File: config.mk
export PLATFORM = ihp-sg13g2
export DESIGN_NAME = port_uart_tx
export DESIGN_NICKNAME = d
export VERILOG_FILES = /design/src/rtl/io_pkg.sv /design/src/rtl/byte_fifo.sv /design/src/rtl/port_uart_tx.sv
export SDC_FILE = /design/constraint.sdc
export NUM_CORES = 1
export LEC_CHECK = 0
export BUFFER_PORTS_ARGS = -buffer_cell sg13g2_buf_2
export CAP_MARGIN = 20
export CORE_MARGIN = 22
export CORE_UTILIZATION = 58
export CTS_CLUSTER_SIZE = 6
export DETAILED_ROUTE_END_ITERATION = 16
export PLACE_DENSITY = 0.81
export SETUP_SLACK_MARGIN = 0.02
export SLEW_MARGIN = 20
export SYNTH_ARGS = -nofsm -noshare
export SYNTH_HDL_FRONTEND = slang
export SYNTH_SLANG_ARGS = --single-unit
File: constraint.sdc
create_clock -name clk -period 1.5 [get_ports clk]
set_input_delay 0.3 -clock clk [delete_from_list [all_inputs] [get_ports clk]]
set_output_delay 0.3 -clock clk [all_outputs]
set_load 0.005 [all_outputs]
File: src/rtl/io_pkg.sv
// Shared I/O definitions for the CPU port peripherals: UART FSM states,
// status byte bit positions and port index assignments.
package io_pkg;

    typedef enum logic [1:0] {
        IDLE,
        START,
        DATA,
        STOP
    } uart_state_t;

    // Bit positions inside the status byte returned on the CPU input port
    localparam int STATUS_BUSY  = 0;
    localparam int STATUS_FULL  = 1;
    localparam int STATUS_EMPTY = 2;
    localparam int STATUS_OVF   = 3;

    // Output port carrying TX bytes; port 15 remains the simulation-stop port
    localparam int TX_PORT = 14;

endpackage

File: src/rtl/byte_fifo.sv
// Parameterized synchronous FIFO. Pointers carry one extra wrap bit so
// full and empty fall straight out of a pointer compare.
module byte_fifo #(
    parameter int DEPTH = 4,
    parameter int WIDTH = 8
) (
    input  logic             clk,
    input  logic             reset,
    input  logic             push,
    input  logic             pop,
    input  logic [WIDTH-1:0] din,
    output logic [WIDTH-1:0] dout,
    output logic             full,
    output logic             empty
);

    localparam int AW = $clog2(DEPTH);

    logic [WIDTH-1:0] mem [DEPTH];
    logic [AW:0]      wr_ptr;
    logic [AW:0]      rd_ptr;

    logic do_push;
    logic do_pop;

    // Guard against caller misuse so the pointers never cross
    assign do_push = push && !full;
    assign do_pop  = pop && !empty;

    assign empty = (wr_ptr == rd_ptr);
    assign full  = (wr_ptr[AW] != rd_ptr[AW]) &&
                   (wr_ptr[AW-1:0] == rd_ptr[AW-1:0]);
    assign dout  = mem[rd_ptr[AW-1:0]];

    // Storage array; contents need no reset since empty gates every read
    always_ff @(posedge clk) begin
        if (do_push)
            mem[wr_ptr[AW-1:0]] <= din;
    end

    // Pointer update; the extra MSB wraps naturally
    always_ff @(posedge clk or negedge reset) begin
        if (!reset) begin
            wr_ptr <= '0;
            rd_ptr <= '0;
        end else begin
            if (do_push)
                wr_ptr <= wr_ptr + 1'b1;
            if (do_pop)
                rd_ptr <= rd_ptr + 1'b1;
        end
    end

endmodule

File: src/rtl/port_uart_tx.sv
// CPU output-port UART transmitter: bytes written to the TX port are
// queued in a small FIFO and shifted out as 8N1 frames, LSB first.
module port_uart_tx
    import io_pkg::*;
#(
    parameter int CLKS_PER_BIT = 16,
    parameter int FIFO_DEPTH   = 4
) (
    input  logic       clk,
    input  logic       reset,
    input  logic       wr_en,
    input  logic [7:0] wr_data,
    input  logic       clr_ovf,
    output logic       tx,
    output logic       busy,
    output logic       full,
    output logic       empty,
    output logic       overflow,
    output logic [7:0] status
);

    localparam int BW = (CLKS_PER_BIT > 1) ? $clog2(CLKS_PER_BIT) : 1;
    localparam logic [BW-1:0] BAUD_LAST = BW'(CLKS_PER_BIT - 1);

    uart_state_t state;
    logic [BW-1:0] baud;
    logic [2:0]    bit_cnt;
    logic [7:0]    shift;

    logic       fifo_push;
    logic       fifo_pop;
    logic [7:0] fifo_dout;

    // Fullness is the pre-pop value, so a pop never rescues a write made while full
    assign fifo_push = wr_en && !full;
    assign fifo_pop  = (state == IDLE) && !empty;

    byte_fifo #(
        .DEPTH (FIFO_DEPTH),
        .WIDTH (8)
    ) u_fifo (
        .clk   (clk),
        .reset (reset),
        .push  (fifo_push),
        .pop   (fifo_pop),
        .din   (wr_data),
        .dout  (fifo_dout),
        .full  (full),
        .empty (empty)
    );

    // Frame sequencer; tx and busy are registered alongside the state
    always_ff @(posedge clk or negedge reset) begin
        if (!reset) begin
            state   <= IDLE;
            tx      <= 1'b1;
            busy    <= 1'b0;
            baud    <= '0;
            bit_cnt <= '0;
            shift   <= '0;
        end else begin
            case (state)
                IDLE: begin
                    baud <= '0;
                    if (!empty) begin
                        shift   <= fifo_dout;
                        bit_cnt <= '0;
                        state   <= START;
                        busy    <= 1'b1;
                        tx      <= 1'b0;
                    end
                end
                START: begin
                    if (baud == BAUD_LAST) begin
                        baud  <= '0;
                        state <= DATA;
                        tx    <= shift[0];
                    end else begin
                        baud <= baud + 1'b1;
                    end
                end
                DATA: begin
                    if (baud == BAUD_LAST) begin
                        baud <= '0;
                        if (bit_cnt == 3'd7) begin
                            state <= STOP;
                            tx    <= 1'b1;
                        end else begin
                            shift   <= shift >> 1;
                            tx      <= shift[1];
                            bit_cnt <= bit_cnt + 3'd1;
                        end
                    end else begin
                        baud <= baud + 1'b1;
                    end
                end
                STOP: begin
                    if (baud == BAUD_LAST) begin
                        baud  <= '0;
                        state <= IDLE;
                        busy  <= 1'b0;
                        tx    <= 1'b1;
                    end else begin
                        baud <= baud + 1'b1;
                    end
                end
                default: begin
                    state <= IDLE;
                    busy  <= 1'b0;
                    tx    <= 1'b1;
                    baud  <= '0;
                end
            endcase
        end
    end

    // Sticky overflow; a dropped write wins over a simultaneous clear
    always_ff @(posedge clk or negedge reset) begin
        if (!reset)
            overflow <= 1'b0;
        else if (wr_en && full)
            overflow <= 1'b1;
        else if (clr_ovf)
            overflow <= 1'b0;
    end

    // Status byte for the CPU input port
    always_comb begin
        status               = '0;
        status[STATUS_BUSY]  = busy;
        status[STATUS_FULL]  = full;
        status[STATUS_EMPTY] = empty;
        status[STATUS_OVF]   = overflow;
    end

endmodule

File: ihp-sg13g2_excerpts/config.mk
# From ihp-sg13g2/config.mk (excerpt)
# The design's config.mk overrides what is set with ?=.
export DONT_USE_CELLS += \
sg13g2_lgcp_1 \
sg13g2_sighold \
sg13g2_slgcp_1 \
sg13g2_dfrbp_2
export MIN_ROUTING_LAYER    ?= Metal2
export MAX_ROUTING_LAYER    ?= Metal5
File: ihp-sg13g2_excerpts/tech.lef
# From ihp-sg13g2/lef/sg13g2_tech.lef (excerpt)
LAYER Metal2
  TYPE ROUTING ;
  DIRECTION VERTICAL ;
  PITCH 0.48 ;
  WIDTH 0.20 ;
END Metal2
LAYER Metal3
  TYPE ROUTING ;
  DIRECTION HORIZONTAL ;
  PITCH 0.42 ;
  WIDTH 0.20 ;
END Metal3
LAYER Metal4
  TYPE ROUTING ;
  DIRECTION VERTICAL ;
  PITCH 0.48 ;
  WIDTH 0.20 ;
END Metal4
LAYER Metal5
  TYPE ROUTING ;
  DIRECTION HORIZONTAL ;
  PITCH 0.42 ;
  WIDTH 0.20 ;
END Metal5
# From ihp-sg13g2/lef/sg13g2_stdcell.lef (excerpt)
SITE CoreSite
  CLASS CORE ;
  SIZE 0.48 BY 3.78 ;
END CoreSite
File: ihp-sg13g2_excerpts/setRC.tcl
# From ihp-sg13g2/setRC.tcl (excerpt)
# kohm/um and pF/um, for estimates until the routed wires are extracted.
set_layer_rc -layer Metal2 -resistance 2.53519E-03 -capacitance 1.69121E-04
set_layer_rc -layer Metal3 -resistance 1.54329E-03 -capacitance 1.82832E-04
set_layer_rc -layer Metal4 -resistance 6.31424E-04 -capacitance 1.66454E-04
set_layer_rc -layer Metal5 -resistance 6.84051E-04 -capacitance 8.57431E-05
set_wire_rc -signal -resistance 2.07259E-03 -capacitance 1.73072E-04
set_wire_rc -clock -resistance 2.48603E-03 -capacitance 1.44812E-04
File: ihp-sg13g2_excerpts/cells.lib
/* Excerpt of the cell library that the flow read, with its values unchanged. Cells: for some kinds
   of gate, the type with the most total area after synthesis of the first run. Some cells of the
   worst setup path after layout of the first run are included. Some of that path's arcs have their
   delay table, in full. Further tables are examples, with their first few index points only. Other
   cells, attributes and tables are omitted. */
/* ihp-sg13g2/lib/sg13g2_stdcell_typ_1p20V_25C.lib */
library (sg13g2_stdcell_typ_1p20V_25C) {
  delay_model : table_lookup;
  capacitive_load_unit (1,pf);
  leakage_power_unit : "1pW";
  time_unit : "1ns";
  voltage_unit : "1V";
  nom_temperature : 25;
  nom_voltage : 1.2;
  operating_conditions (sg13g2_stdcell_typ_1p20V_25C) {
    process : 1;
    temperature : 25;
    voltage : 1.2;
  }
  lu_table_template (TIMING_DELAY_7x7ds1) {
    variable_1 : input_net_transition;
    variable_2 : total_output_net_capacitance;
  }
  power_lut_template (passive_POWER_7x1ds1) {
    variable_1 : input_transition_time;
  }
  cell (sg13g2_buf_1) {
    area : 7.2576;
    cell_leakage_power : 110.317;
    pin (X) {
      direction : "output";
      function : "A";
    }
    pin (A) {
      direction : "input";
      capacitance : 0.00226339;
      rise_capacitance : 0.00229273;
      fall_capacitance : 0.00223405;
    }
  }
  cell (sg13g2_buf_2) {
    area : 9.072;
    pin (X) {
      direction : "output";
      function : "A";
      timing () {
        related_pin : "A";
        timing_sense : positive_unate;
        timing_type : combinational;
        cell_fall (TIMING_DELAY_7x7ds1) {
          index_1 ("0.0186, 0.0966, 0.174, 0.3294, 0.6408, 1.263, 2.5074");
          index_2 ("0.001, 0.0468, 0.078, 0.1296, 0.216, 0.36, 0.6");
          values ( \
            "0.0610477, 0.122568, 0.157706, 0.215185, 0.311077, 0.470558, 0.736255", \
            "0.0973287, 0.160149, 0.195372, 0.252816, 0.348678, 0.508213, 0.773823", \
            "0.121182, 0.185907, 0.221283, 0.278717, 0.374545, 0.533945, 0.799671", \
            "0.154834, 0.224317, 0.259635, 0.317004, 0.4127, 0.572011, 0.837483", \
            "0.200369, 0.278554, 0.314848, 0.371552, 0.466412, 0.625818, 0.890958", \
            "0.25536, 0.348347, 0.386094, 0.442896, 0.537948, 0.696205, 0.961124", \
            "0.323575, 0.436744, 0.478766, 0.539276, 0.635419, 0.794093, 1.05872" \
          );
        }
      }
    }
    pin (A) {
      direction : "input";
      capacitance : 0.00261926;
      rise_capacitance : 0.002663;
      fall_capacitance : 0.00257552;
    }
  }
  cell (sg13g2_dfrbpq_1) {
    area : 48.9888;
    cell_leakage_power : 510.516;
    pin (Q) {
      direction : "output";
      function : "IQ";
    }
    pin (CLK) {
      direction : "input";
      capacitance : 0.00276968;
      rise_capacitance : 0.00296935;
      fall_capacitance : 0.00253673;
      internal_power () {
        rise_power (passive_POWER_7x1ds1) {
          index_1 ("0.0186, 0.0966");
          values ( \
            "0.0110468, 0.0106605" \
          );
        }
      }
    }
    pin (D) {
      direction : "input";
      capacitance : 0.00141962;
      rise_capacitance : 0.00140953;
      fall_capacitance : 0.00142972;
    }
    pin (RESET_B) {
      direction : "input";
      capacitance : 0.00508666;
      rise_capacitance : 0.00509659;
      fall_capacitance : 0.00507838;
    }
    ff (IQ,IQN) {
      clear : "RESET_B'";
      clocked_on : "CLK";
      next_state : "D";
    }
  }
  cell (sg13g2_dfrbpq_2) {
    area : 50.8032;
    pin (Q) {
      direction : "output";
      function : "IQ";
      timing () {
        related_pin : "CLK";
        timing_sense : non_unate;
        timing_type : rising_edge;
        cell_rise (TIMING_DELAY_7x7ds1) {
          index_1 ("0.0186, 0.0966, 0.174, 0.3294, 0.6408, 1.263, 2.5074");
          index_2 ("0.001, 0.0468, 0.078, 0.1296, 0.216, 0.36, 0.6");
          values ( \
            "0.167479, 0.239245, 0.282804, 0.354412, 0.474129, 0.673521, 1.006", \
            "0.205028, 0.276785, 0.320311, 0.392013, 0.511729, 0.711206, 1.04357", \
            "0.230715, 0.302456, 0.345941, 0.417511, 0.537241, 0.736556, 1.0695", \
            "0.269105, 0.340814, 0.384362, 0.455974, 0.575667, 0.774967, 1.10725", \
            "0.3243, 0.396061, 0.439583, 0.511148, 0.630938, 0.830225, 1.16242", \
            "0.400433, 0.47233, 0.515871, 0.587529, 0.707205, 0.906748, 1.23883", \
            "0.502744, 0.575123, 0.618683, 0.690349, 0.810033, 1.00941, 1.34157" \
          );
        }
      }
    }
    pin (CLK) {
      direction : "input";
      capacitance : 0.00277906;
      rise_capacitance : 0.00297907;
      fall_capacitance : 0.00254571;
    }
    pin (D) {
      direction : "input";
      capacitance : 0.00142328;
      rise_capacitance : 0.00141333;
      fall_capacitance : 0.00143324;
    }
    pin (RESET_B) {
      direction : "input";
      capacitance : 0.00513072;
      rise_capacitance : 0.00514108;
      fall_capacitance : 0.00512209;
    }
    ff (IQ,IQN) {
      clear : "RESET_B'";
      clocked_on : "CLK";
      next_state : "D";
    }
  }
  cell (sg13g2_inv_1) {
    area : 5.4432;
    pin (Y) {
      direction : "output";
      function : "!(A)";
      timing () {
        related_pin : "A";
        timing_sense : negative_unate;
        timing_type : combinational;
        cell_rise (TIMING_DELAY_7x7ds1) {
          index_1 ("0.0186, 0.0966, 0.174, 0.3294, 0.6408, 1.263, 2.5074");
          index_2 ("0.001, 0.0234, 0.039, 0.0648, 0.108, 0.18, 0.3");
          values ( \
            "0.0205647, 0.0848969, 0.128137, 0.199515, 0.318905, 0.518173, 0.849492", \
            "0.0398334, 0.127379, 0.172342, 0.243951, 0.363448, 0.563548, 0.894211", \
            "0.0494593, 0.16103, 0.211237, 0.285953, 0.405855, 0.604919, 0.93662", \
            "0.06145, 0.213087, 0.276414, 0.363301, 0.491278, 0.693125, 1.02497", \
            "0.0755205, 0.288689, 0.374069, 0.487653, 0.64212, 0.86334, 1.20383", \
            "0.0904964, 0.386189, 0.508826, 0.663145, 0.869187, 1.1435, 1.52963", \
            "0.103076, 0.507299, 0.680755, 0.904929, 1.19043, 1.56201, 2.05537" \
          );
        }
      }
    }
    pin (A) {
      direction : "input";
      capacitance : 0.00286745;
      rise_capacitance : 0.0029192;
      fall_capacitance : 0.00281571;
    }
  }
  cell (sg13g2_mux2_1) {
    area : 18.144;
    cell_leakage_power : 246.339;
    pin (X) {
      direction : "output";
      function : "(!S*A0)+(S*A1)";
    }
    pin (A0) {
      direction : "input";
      capacitance : 0.00278055;
      rise_capacitance : 0.00282301;
      fall_capacitance : 0.00273808;
    }
    pin (A1) {
      direction : "input";
      capacitance : 0.00288461;
      rise_capacitance : 0.0029269;
      fall_capacitance : 0.00284232;
    }
    pin (S) {
      direction : "input";
      capacitance : 0.00505031;
      rise_capacitance : 0.00509659;
      fall_capacitance : 0.00500403;
    }
  }
  cell (sg13g2_nand4_1) {
    area : 10.8864;
    cell_leakage_power : 91.5718;
    pin (Y) {
      direction : "output";
      function : "!(A*B*C*D)";
    }
    pin (A) {
      direction : "input";
      capacitance : 0.00287103;
      rise_capacitance : 0.00290247;
      fall_capacitance : 0.00283958;
    }
    pin (B) {
      direction : "input";
      capacitance : 0.00301034;
      rise_capacitance : 0.00310698;
      fall_capacitance : 0.00291369;
    }
    pin (C) {
      direction : "input";
      capacitance : 0.00302907;
      rise_capacitance : 0.00313842;
      fall_capacitance : 0.00291972;
    }
    pin (D) {
      direction : "input";
      capacitance : 0.00299934;
      rise_capacitance : 0.00312127;
      fall_capacitance : 0.00287742;
    }
  }
  cell (sg13g2_xnor2_1) {
    area : 14.5152;
    cell_leakage_power : 194.767;
    pin (Y) {
      direction : "output";
      function : "!(A^B)";
    }
    pin (A) {
      direction : "input";
      capacitance : 0.00562179;
      rise_capacitance : 0.00565498;
      fall_capacitance : 0.0055886;
    }
    pin (B) {
      direction : "input";
      capacitance : 0.00508831;
      rise_capacitance : 0.00510961;
      fall_capacitance : 0.00506701;
    }
  }
}
Cells and area after synthesis of the first run, for the excerpt's cell types

Cells by type:

| cell type                     | count | area (µm²) |
|---|---|---|
| dfrbpq_1                      | 58    | 2841.4 |
| mux2_1                        | 49    | 889.1 |
| xnor2_1                       | 11    | 159.7 |
| buf_1                         | 12    | 87.1 |
| nand4_1                       | 6     | 65.3 |
| buf_2                         | 6     | 54.4 |
| inv_1                         | 9     | 49.0 |
| types not in the excerpt (19) | 51    | 722.1 |
| total                         | 202   | 4868.0 |

Slew, load and delay along the final worst setup path of the first run

Extracted parasitics: loads include the wires, and delays are computed at the effective capacitance, not at the whole load.

Path type: flip-flop to output port
Clock arrival at the launching flip-flop: 0.3225 ns

Arcs:

| cell type | timing arc | edge in and out | input wire delay (ns) | input slew (ns) | fanout | load capacitance (pF) | cell delay (ns) | arrival at the output (ns) |
|---|---|---|---|---|---|---|---|---|
| dfrbpq_2  | CLK -> Q   | rise -> rise    | 0.0000                | 0.0304          | 2      | 0.0167                | 0.1977          | 0.5202 |
| xor2_1    | A -> X     | rise -> rise    | 0.0003                | 0.0468          | 2      | 0.0083                | 0.1285          | 0.6489 |
| nand3_1   | B -> Y     | rise -> fall    | 0.0001                | 0.0939          | 4      | 0.0159                | 0.1738          | 0.8228 |
| buf_2     | A -> X     | fall -> fall    | 0.0001                | 0.1563          | 3      | 0.0122                | 0.1315          | 0.9544 |
| inv_1     | A -> Y     | fall -> rise    | 0.0001                | 0.0356          | 3      | 0.0130                | 0.0618          | 1.0164 |
| buf_2     | A -> X     | rise -> rise    | 0.0002                | 0.0617          | 1      | 0.0081                | 0.0877          | 1.1043 |

Arrival: 1.1044 ns
Data required time: 1.2000 ns
Path slack: 0.0956 ns

==> impl_metrics.ini, run 1 <==
[finish]
postLayoutCoreUtil = 0.702
diodes = 0
fin_cells = 288
layout-drive-gt1-share = 0.170
synthToLayoutAreaGrowth_pct = 19.3
fillerInstances = 356
nets = 296

[setup_path]
slowest_stage = dfrbpq_2
max_stage_delay_ps = 200
path_cells = xor2_1, nand3_1, buf_2, inv_1, buf_2
critPathRequiredTime_ps = 1200
cp-start-kind = register
crit_top_cell = buf_2
cp.arrival_ps = 1100
path_delay_family = buffers and inverters
cp-end-kind = output pin
cp_num_buf_inv = 3
worst_r2r_path_depth = 5
critPathMaxFanout = 4
critPathKind = register to output pin
worstSetupPathDepth = 5

[clocking]
clk_path_buf_depth = 2
clk_latency_ps = 320
cts.htree.levels = 4
clkSinkCount = 58
clk_pin_slew_ps = 30
cts_tree = done
cts_root_buf = buf_4
numCtsBuffers = 17

[global_routing]
overflow = 0
grt_max_degree = 17
grt_pass1_wl_um = 11100
grt_pass1_vias = 1741
grt_usage = 0.0584
antenna_found_initial = 0

[status]
violations = fanout limit
outcome = finished, violations left

[run]
maxCapViolations = 0

[drt]
avgRoutedWirePerCell_um = 25.0
num_vias = 1640
drtIter0Drc = 92
remaining_drc_errors = 0
wirelength_um = 7200
ant_nets = 0
drtPass1Iterations = 4
vias_per_cell = 5.69

[worst_hold_path]
hp-class = input port to register
hold_depth = 3

[timing]
drv_fanout = 1
worst_pin_slew_ps = 617
setup_viol_count_final = 0
slew_headroom = 0.754
period_needed_ps = 1400
fin_skew_ps = 2.70
hold_viol = 0
final_max_slew_viol_count = 0
fmax_ghz = 0.712
fin_crit_sh = 0.936

[floorplanning]
tapCellCount = 0
die_width_um = 136
fp.dieH_um = 136
io_pins = 25
rows = 24
core_area_um2 = 8270
design.die.area_um2 = 18400
initial_core_util = 0.588

[placed_design]
port_buffers = 20
dp_hpwl_um = 5060
place.gp.congestion = 0.473
place_inst = 253

[logic_synthesis]
synth_compound_area_frac = 0.0283
synthCells = 202
yosys_most_used_dff = dfrbpq_1
postSynthAreaPerCell_um2 = 24.1
synth.top_cells.by_area = dfrbpq_1, mux2_1, mux4_1
synth.ff_latch_count = 58
synthSimpleGateAreaFrac = 0.0619
synth_top_area_share = 0.584
yosysWarnings = 1
netlist_area_um2 = 4870
yosysUniqueCellTypes = 26
ys_seq_area_frac = 0.584
yosys.area.top_type = dfrbpq_1
synth-xor-area-share = 0.0388
synthMuxAreaShare = 0.245
synth_comb_area_leader = multiplexers

[pwr]
finalPower_w = 0.00652
leakage_nw = 197
p_per_area_nw_per_um2 = 1120
ir_worst_vdd_v = 0.00587
==> per-layer routing <==
layer / GRT usage / wire (µm)
Metal2: 0.160 / 4210
Metal3: 0.0837 / 2900
Metal4: 0 / 88
Metal5: 0 / 0
==> worst register-to-register path: stages, from the launching register on <==
cell	delay [ps]
dfrbpq_2	200
buf_1	90
buf_1	340
mux4_1	350
mux2_1	130
mux2_1	110
==> cells in the final DEF (no fill, tap or decap) <==
cell type and instances:
dfrbpq_1 54, mux2_1 49, tiehi 32, buf_2 22
buf_1 22, buf_8 16, inv_1 15, xnor2_1 11
nor2_1 8, mux4_1 8, nand4_1 6, nand3_1 5
nor2b_1 4, a21oi_1 4, tielo 4, buf_4 4
dfrbpq_2 4, nand2_1 3, a21o_1 3, o21ai_1 3
xor2_1 2, a22oi_1 2, nand3b_1 1, and3_2 1
nor4_2 1, a21oi_2 1, nand2b_1 1, nor3_1 1
and2_1 1
==> path summary, 6_finish.rpt <==
kind	startpoint	end	slack, ps
worst max-delay path	u_fifo.rd_ptr[2]	status[1]	100
worst max register to register	u_fifo.rd_ptr[0]	shift[4]	170
min in group asynchronous	reset	tx	220
worst min register to register	u_fifo.wr_ptr[2]	u_fifo.wr_ptr[2]	290
max in group asynchronous	reset	shift[6]	980
worst min-delay path	clr_ovf	overflow	160
==> registers in the layout (all words and copies together), names as in the netlist <==
signal         count
bit_cnt            3
u_fifo.wr_ptr      3
shift              8
state              2
overflow           1
busy               1
u_fifo.rd_ptr      3
u_fifo.mem        32
tx                 1
baud               4
==> layout make-up <==
cell class | instances | area (µm²) | share of cell area
Timing Repair Buffer | 47 | 403 | 0.0694
Multi-Input combinational cell | 115 | 1820 | 0.314
Sequential cell | 58 | 2850 | 0.490
Clock inverter | 6 | 32.7 | 0.00562
Tie cell | 36 | 261 | 0.0450
Inverter | 9 | 49.0 | 0.00843
Clock buffer | 17 | 392 | 0.0675
==> cell families (layout without fill, tap and decap cells) <==
family	count (synthesis)	after routing
compound gates	13	13
simple gates	32	32
mux	57	57
other cells	2	36
buf+inv	27	79
xor+xnor	13	13
flops	58	58
==> through the flow <==
step / hold WS, ps / TNS, ps / worst slack, ps / area [µm²]
after floorplan: 262 / 0 / 450 / 5110
after global placement: 273 / 0 / 28.0 / 5270
after detailed placement: 287 / 0 / 32.9 / 5270
after CTS: 146 / 0 / 20.5 / 5690
after global routing: 125 / -22.7 / -9.95 / 5810
final: 158 / 0 / 95.6 / 5810
==> synthesized netlist by cell type, types with 2 or more instances <==
library cell,n
a21oi_1,4
nor2b_1,4
xnor2_1,11
mux2_1,49
nand2_1,3
nand3_1,5
nor2_1,8
inv_1,9
a22oi_1,2
xor2_1,2
a21o_1,3
o21ai_1,3
dfrbpq_1,58
mux4_1,8
buf_2,6
buf_1,12
nand4_1,6
==> what timing repair did <==
| item | CTS | global route |
|---|---|---|
| setup endpoints to repair | 3 | 26 |
| hold endpoints to repair | 0 | 0 |
| setup buffers | 0 | 12 |
| resized for setup | 1 | 6 |
| hold buffers | 0 | 0 |
| pin swaps | 2 | 7 |
==> power by group <==
group | switching [W] | total (W) | internal (W)
Clock | 0.000444 | 0.00126 | 0.000813
Combinational | 0.000695 | 0.00183 | 0.00114
Sequential | 0.000303 | 0.00343 | 0.00313
Total | 0.00144 | 0.00652 | 0.00508
(Power assumes the default switching activity.)
==> inputs of run 2 (changes only) <==
Settings changed: BUFFER_PORTS_ARGS -buffer_cell sg13g2_buf_2 to not set, CORE_UTILIZATION 58 to 60, DONT_BUFFER_PORTS set to 1, PLACE_DENSITY 0.81 to 0.8.
==> run 2 against run 1 <==
  * The flow still finishes with violations (fanout limit)
  * Cell count fell by 11%
  * Clock skew barely moved
  * First-iteration DRC count rose by 4.3%
  * Sequential power barely moved
  * Die area fell by 2.3%
  * Combinational power fell by 10%
  * Clock-buffer cell count did not move
  * Total power fell by 2.7%
  * Critical path type is now register to register
  * Largest cell class unchanged
==> impl_metrics.ini, run 2 (synthesis results as in run 1) <==
[timing]
drv_fanout = 1
hold_viol = 0
rsz0062_at_grt = no
finalSetupTns_ps = 0
slew_headroom = 0.879
period_needed_ps = 1400
fin_skew_ps = 2.56
final_max_slew_viol_count = 0
fmax_ghz = 0.715
worst_pin_slew_ps = 303
fin_crit_sh = 0.932
setup_viol_count_final = 0

[floorplanning]
die_width_um = 134
initial_core_util = 0.624
design.die.area_um2 = 18000
core_area_um2 = 7800
tapCellCount = 0
rows = 23
fp.dieH_um = 134
io_pins = 25

[placed_design]
placed_area_um2 = 5060
dp_hpwl_um = 5230
port_buffers = 0
place.gp.congestion = 0.477

[finish]
diodes = 0
synthToLayoutAreaGrowth_pct = 13.7
largest_register_ffs = 32
stdcell_area_um2 = 5540
nets = 264
mostFrequentLayoutCells = dfrbpq_1, mux2_1, tiehi
final_common_cell = dfrbpq_1
layout-drive-gt1-share = 0.105

[global_routing]
grt_max_degree = 27
overflow = 0
grt_busiest_layer = Metal2
metal4_usage = 0
grt_usage = 0.0592
grtUsagemetal3 = 0.0888
grt_pass1_wl_um = 11200
grt_pass1_vias = 1729
metal2_usage = 0.156
antenna_found_initial = 0

[drt]
drtIter0Drc = 96
wl_metal4_um = 54
ant_nets = 0
avgRoutedWirePerCell_um = 27.3
wirelength_um = 6990
metal3_wirelength_um = 2890
remaining_drc_errors = 0
num_vias = 1561
wl_metal2_um = 4050
vias_per_cell = 6.10
drtPass1Iterations = 4

[status]
violations = fanout limit
outcome = finished, violations left

[clocking]
clk_path_buf_depth = 2
cts.htree.levels = 4
clk_latency_ps = 320
clk_pin_slew_ps = 30
clkSinkCount = 58
cts_root_buf = buf_4
cts_tree = done
numCtsBuffers = 17

[setup_path]
cp.arrival_ps = 1610
critPathMaxFanout = 6
worst_r2r_path_depth = 5
critPathKind = register to register
cp-end-kind = register
cp-start-kind = register
critPathRequiredTime_ps = 1710

[worst_hold_path]
hp-class = input port to async pin

[pwr]
p_per_area_nw_per_um2 = 1150
ir_worst_vdd_v = 0.00840
leakage_nw = 183

[run]
maxCapViolations = 0
run 2: cell types whose count changed in the layout (fill, tap and decap cells not counted):
cell	delta
dfrbpq_1	+3
buf_1	-13
dfrbpq_2	-3
buf_2	-19
run 2: routing by layer:
metal	vias to the layer above	part of all wire
Metal5	-	0
Metal4	0	0.0077
Metal3	10	0.41
Metal2	719	0.58
Metal1	832	-
run 2: metrics by stage:
step / utilization / instances / worst slack (ps) / hold slack (ps) / total power [W]
floorplan: - / 236 / 450 / 262 / 0.00474
global placement: 0.648 / 229 / 124 / 271 / 0.00498
detailed placement: 0.648 / 229 / 39.8 / 281 / 0.00509
CTS: 0.702 / 252 / 44.9 / 71.2 / 0.00635
global route: 0.709 / 256 / 23.9 / 64.3 / 0.00663
finish: 0.709 / 256 / 101 / 74.1 / 0.00634
run 2: area by class of cell:
type,count,area (µm²)
clock buffer,17,392
clock inverter,6,32.7
fill,320,2270
inverter,9,49.0
multi-input combinational,115,1820
sequential,58,2840
tie,36,261
timing repair buffer,15,136
run 2: report_power, final:
group	switching [W]	internal [W]
logic	0.000629	0.00102
registers	0.000329	0.00312
clock network	0.000436	0.000813
total	0.00139	0.00495
run 2: critical path, cell delays in order (launching register included):
cell and delay (ps):
dfrbpq_1 230, buf_1 190, buf_1 310, mux4_1 330
mux2_1 130, mux2_1 110
run 2: final timing paths:
check / start / endpoint / slack (ps)
max reg2reg: u_fifo.rd_ptr[0] / shift[4] / 100
max in group asynchronous: reset / shift[2] / 1400
min in group clk: wr_en / overflow / 100
min reg2reg: u_fifo.wr_ptr[2] / u_fifo.wr_ptr[2] / 290
min: reset / busy / 70
max: u_fifo.rd_ptr[0] / shift[4] / 100
run 2: repair_timing:
action / 4_1_cts / 5_1_grt
endpoints found under the hold margin: 0 / 0
setup buffers: 0 / 4
setup endpoints to repair: 0 / 24
hold buffers: 0 / 0
gates resized for setup: 0 / 2
==> inputs of run 3 (changes only) <==
Settings changed: CORE_ASPECT_RATIO set to 1.1, CTS_CLUSTER_SIZE 6 to 4, HOLD_SLACK_MARGIN set to 0.05.
==> run 3 against run 2 <==
  * The flow still finishes with violations (fanout limit)
  * Sequential share of layout area down 0.10 points
  * Die area about the same
  * Clock power about the same
  * Register-to-register slack better by 190 ps
  * Critical path depth down 1
  * Clock-buffer cell count unchanged
  * Via count up 1.9%
  * Maximum frequency up 0.85%
  * Design area up 0.20%
  * Cell count up 0.39%
  * Largest cell class unchanged
  * Highest routed layer unchanged
==> impl_metrics.ini, run 3 (synthesis results as in run 1) <==
[global_routing]
grt_usage = 0.0569
grt_pass1_vias = 1674
grt_max_degree = 27
grt_pass1_wl_um = 11000
antenna_found_initial = 0
overflow = 0

[floorplanning]
tapCellCount = 0
design.die.area_um2 = 18000
initial_core_util = 0.628
io_pins = 25
core_area_um2 = 7750
die_width_um = 130
rows = 24
fp.dieH_um = 138

[drt]
remaining_drc_errors = 0
num_vias = 1591
metal3_wirelength_um = 2680
drtPass1Iterations = 4
vias_per_cell = 6.19
avgRoutedWirePerCell_um = 27.1
wl_metal2_um = 4140
ant_nets = 0
drtIter0Drc = 61
wl_metal4_um = 142
wirelength_um = 6960

[status]
violations = fanout limit
outcome = finished, violations left

[setup_path]
critPathKind = register to output pin
critPathRequiredTime_ps = 1200
cp_num_buf_inv = 2
r2r_end = shift[2]
cp-end-kind = output pin
r2r_start = u_fifo.wr_ptr[1]
worst_r2r_path_depth = 5
worst-r2r-setup-slack_ps = 290
crit_start = u_fifo.wr_ptr[1]
slowest_stage = dfrbpq_1
path_cells = xnor2_1, nand3b_1, buf_4, inv_1
max_stage_delay_ps = 240
critPathMaxFanout = 8
cp-start-kind = register
cp.arrival_ps = 1090
path_delay_family = flip-flops

[finish]
nets = 265
synthToLayoutAreaGrowth_pct = 13.9
stdcell_area_um2 = 5550
diodes = 0
mostFrequentLayoutCells = dfrbpq_1, mux2_1, tiehi
largest_register_ffs = 32
final_common_cell = dfrbpq_1
layout-drive-gt1-share = 0.101
fin_cells = 257
fillerInstances = 310

[worst_hold_path]
hp-class = input port to async pin

[placed_design]
dp_hpwl_um = 5050
port_buffers = 0
placed_area_um2 = 5050
pre_cts_slack_ps = -14.3
place.gp.congestion = 0.486
place_inst = 229

[timing]
period_needed_ps = 1390
final_max_slew_viol_count = 0
setup_ws_ps = 113
drv_fanout = 1
slew_headroom = 0.898
finalSetupTns_ps = 0
fmax_ghz = 0.721
setup_viol_count_final = 0
fin_crit_sh = 0.925
fin_skew_ps = 2.10
hold_viol = 0
worst_pin_slew_ps = 256

[pwr]
seqPwrFrac = 0.543
sw_frac_of_total = 0.219
pwr-share-clk = 0.197
ir_worst_vdd_v = 0.00608
p_per_area_nw_per_um2 = 1150
p_int_w = 0.00496
finalPower_w = 0.00635
leakage_nw = 181
p_comb_frac = 0.260
switching_power_w = 0.00139

[clocking]
cts_hold_buffers = 0
numCtsBuffers = 17
clk_pin_slew_ps = 30
clk_path_buf_depth = 2
cts_tree = done
clk_latency_ps = 330
clkSinkCount = 58
cts_root_buf = buf_4
cts.htree.levels = 4

[run]
maxCapViolations = 0
[run 3: cell count changes in the layout (fill, tap and decap cells not counted)]
cell / before / now
buf_4: 4 / 5
buf_1: 9 / 11
buf_2: 3 / 1
[run 3: cell type report]
cell class,instances,area [µm²],share of cell area
clock buffer,17,392,0.0707
clock inverter,6,32.7,0.00589
inverter,9,49.0,0.00883
multi-input combinational,115,1820,0.328
sequential,58,2840,0.513
tie,36,261,0.0471
timing repair buffer,16,147,0.0265
[run 3: through the flow]
| step | hold WS [ps] | util |
|---|---|---|
| 2_1_floorplan | 262 | - |
| 3_3_place_gp | 276 | 0.652 |
| 3_5_place_dp | 281 | 0.652 |
| 4_1_cts | 72.6 | 0.711 |
| 5_1_grt | 55.5 | 0.716 |
| 6_report | 69.9 | 0.716 |
[run 3: worst max path at each step]
| stage | end | cells after the start | slack [ps] |
|---|---|---|---|
| floorplan | shift[1] | 5 | 450 |
| global placement | u_fifo.mem[0][4] | 4 | 60 |
| detailed placement | u_fifo.mem[1][2] | 4 | -10 |
| CTS | status[2] | 4 | 30 |
| global route | status[2] | 4 | -5 |
| finish | status[2] | 4 | 110 |
[run 3: what timing repair did]
item / in CTS / in global routing
endpoints found under the setup margin: 16 / 12
pin swaps: 2 / 2
resized for setup: 0 / 3
gates cloned: 0 / 0
setup buffers: 2 / 3
[run 3: metal layers]
layer   vias to the layer above  track usage  share of wire
Metal3                       24       0.0800           0.39
Metal5                        -            0              0
Metal1                      827            -              -
Metal4                        0            0          0.020
Metal2                      740        0.158           0.59
[run 3: power groups by stage]
stage / clock network, W / logic, W / registers [W]
after CTS: 0.00127 / 0.00162 / 0.00345
after detailed placement: 0 / 0.00160 / 0.00347
after global placement: 0 / 0.00154 / 0.00344
after global routing: 0.00133 / 0.00178 / 0.00352
after floorplan: 0 / 0.00139 / 0.00335
final: 0.00125 / 0.00165 / 0.00345
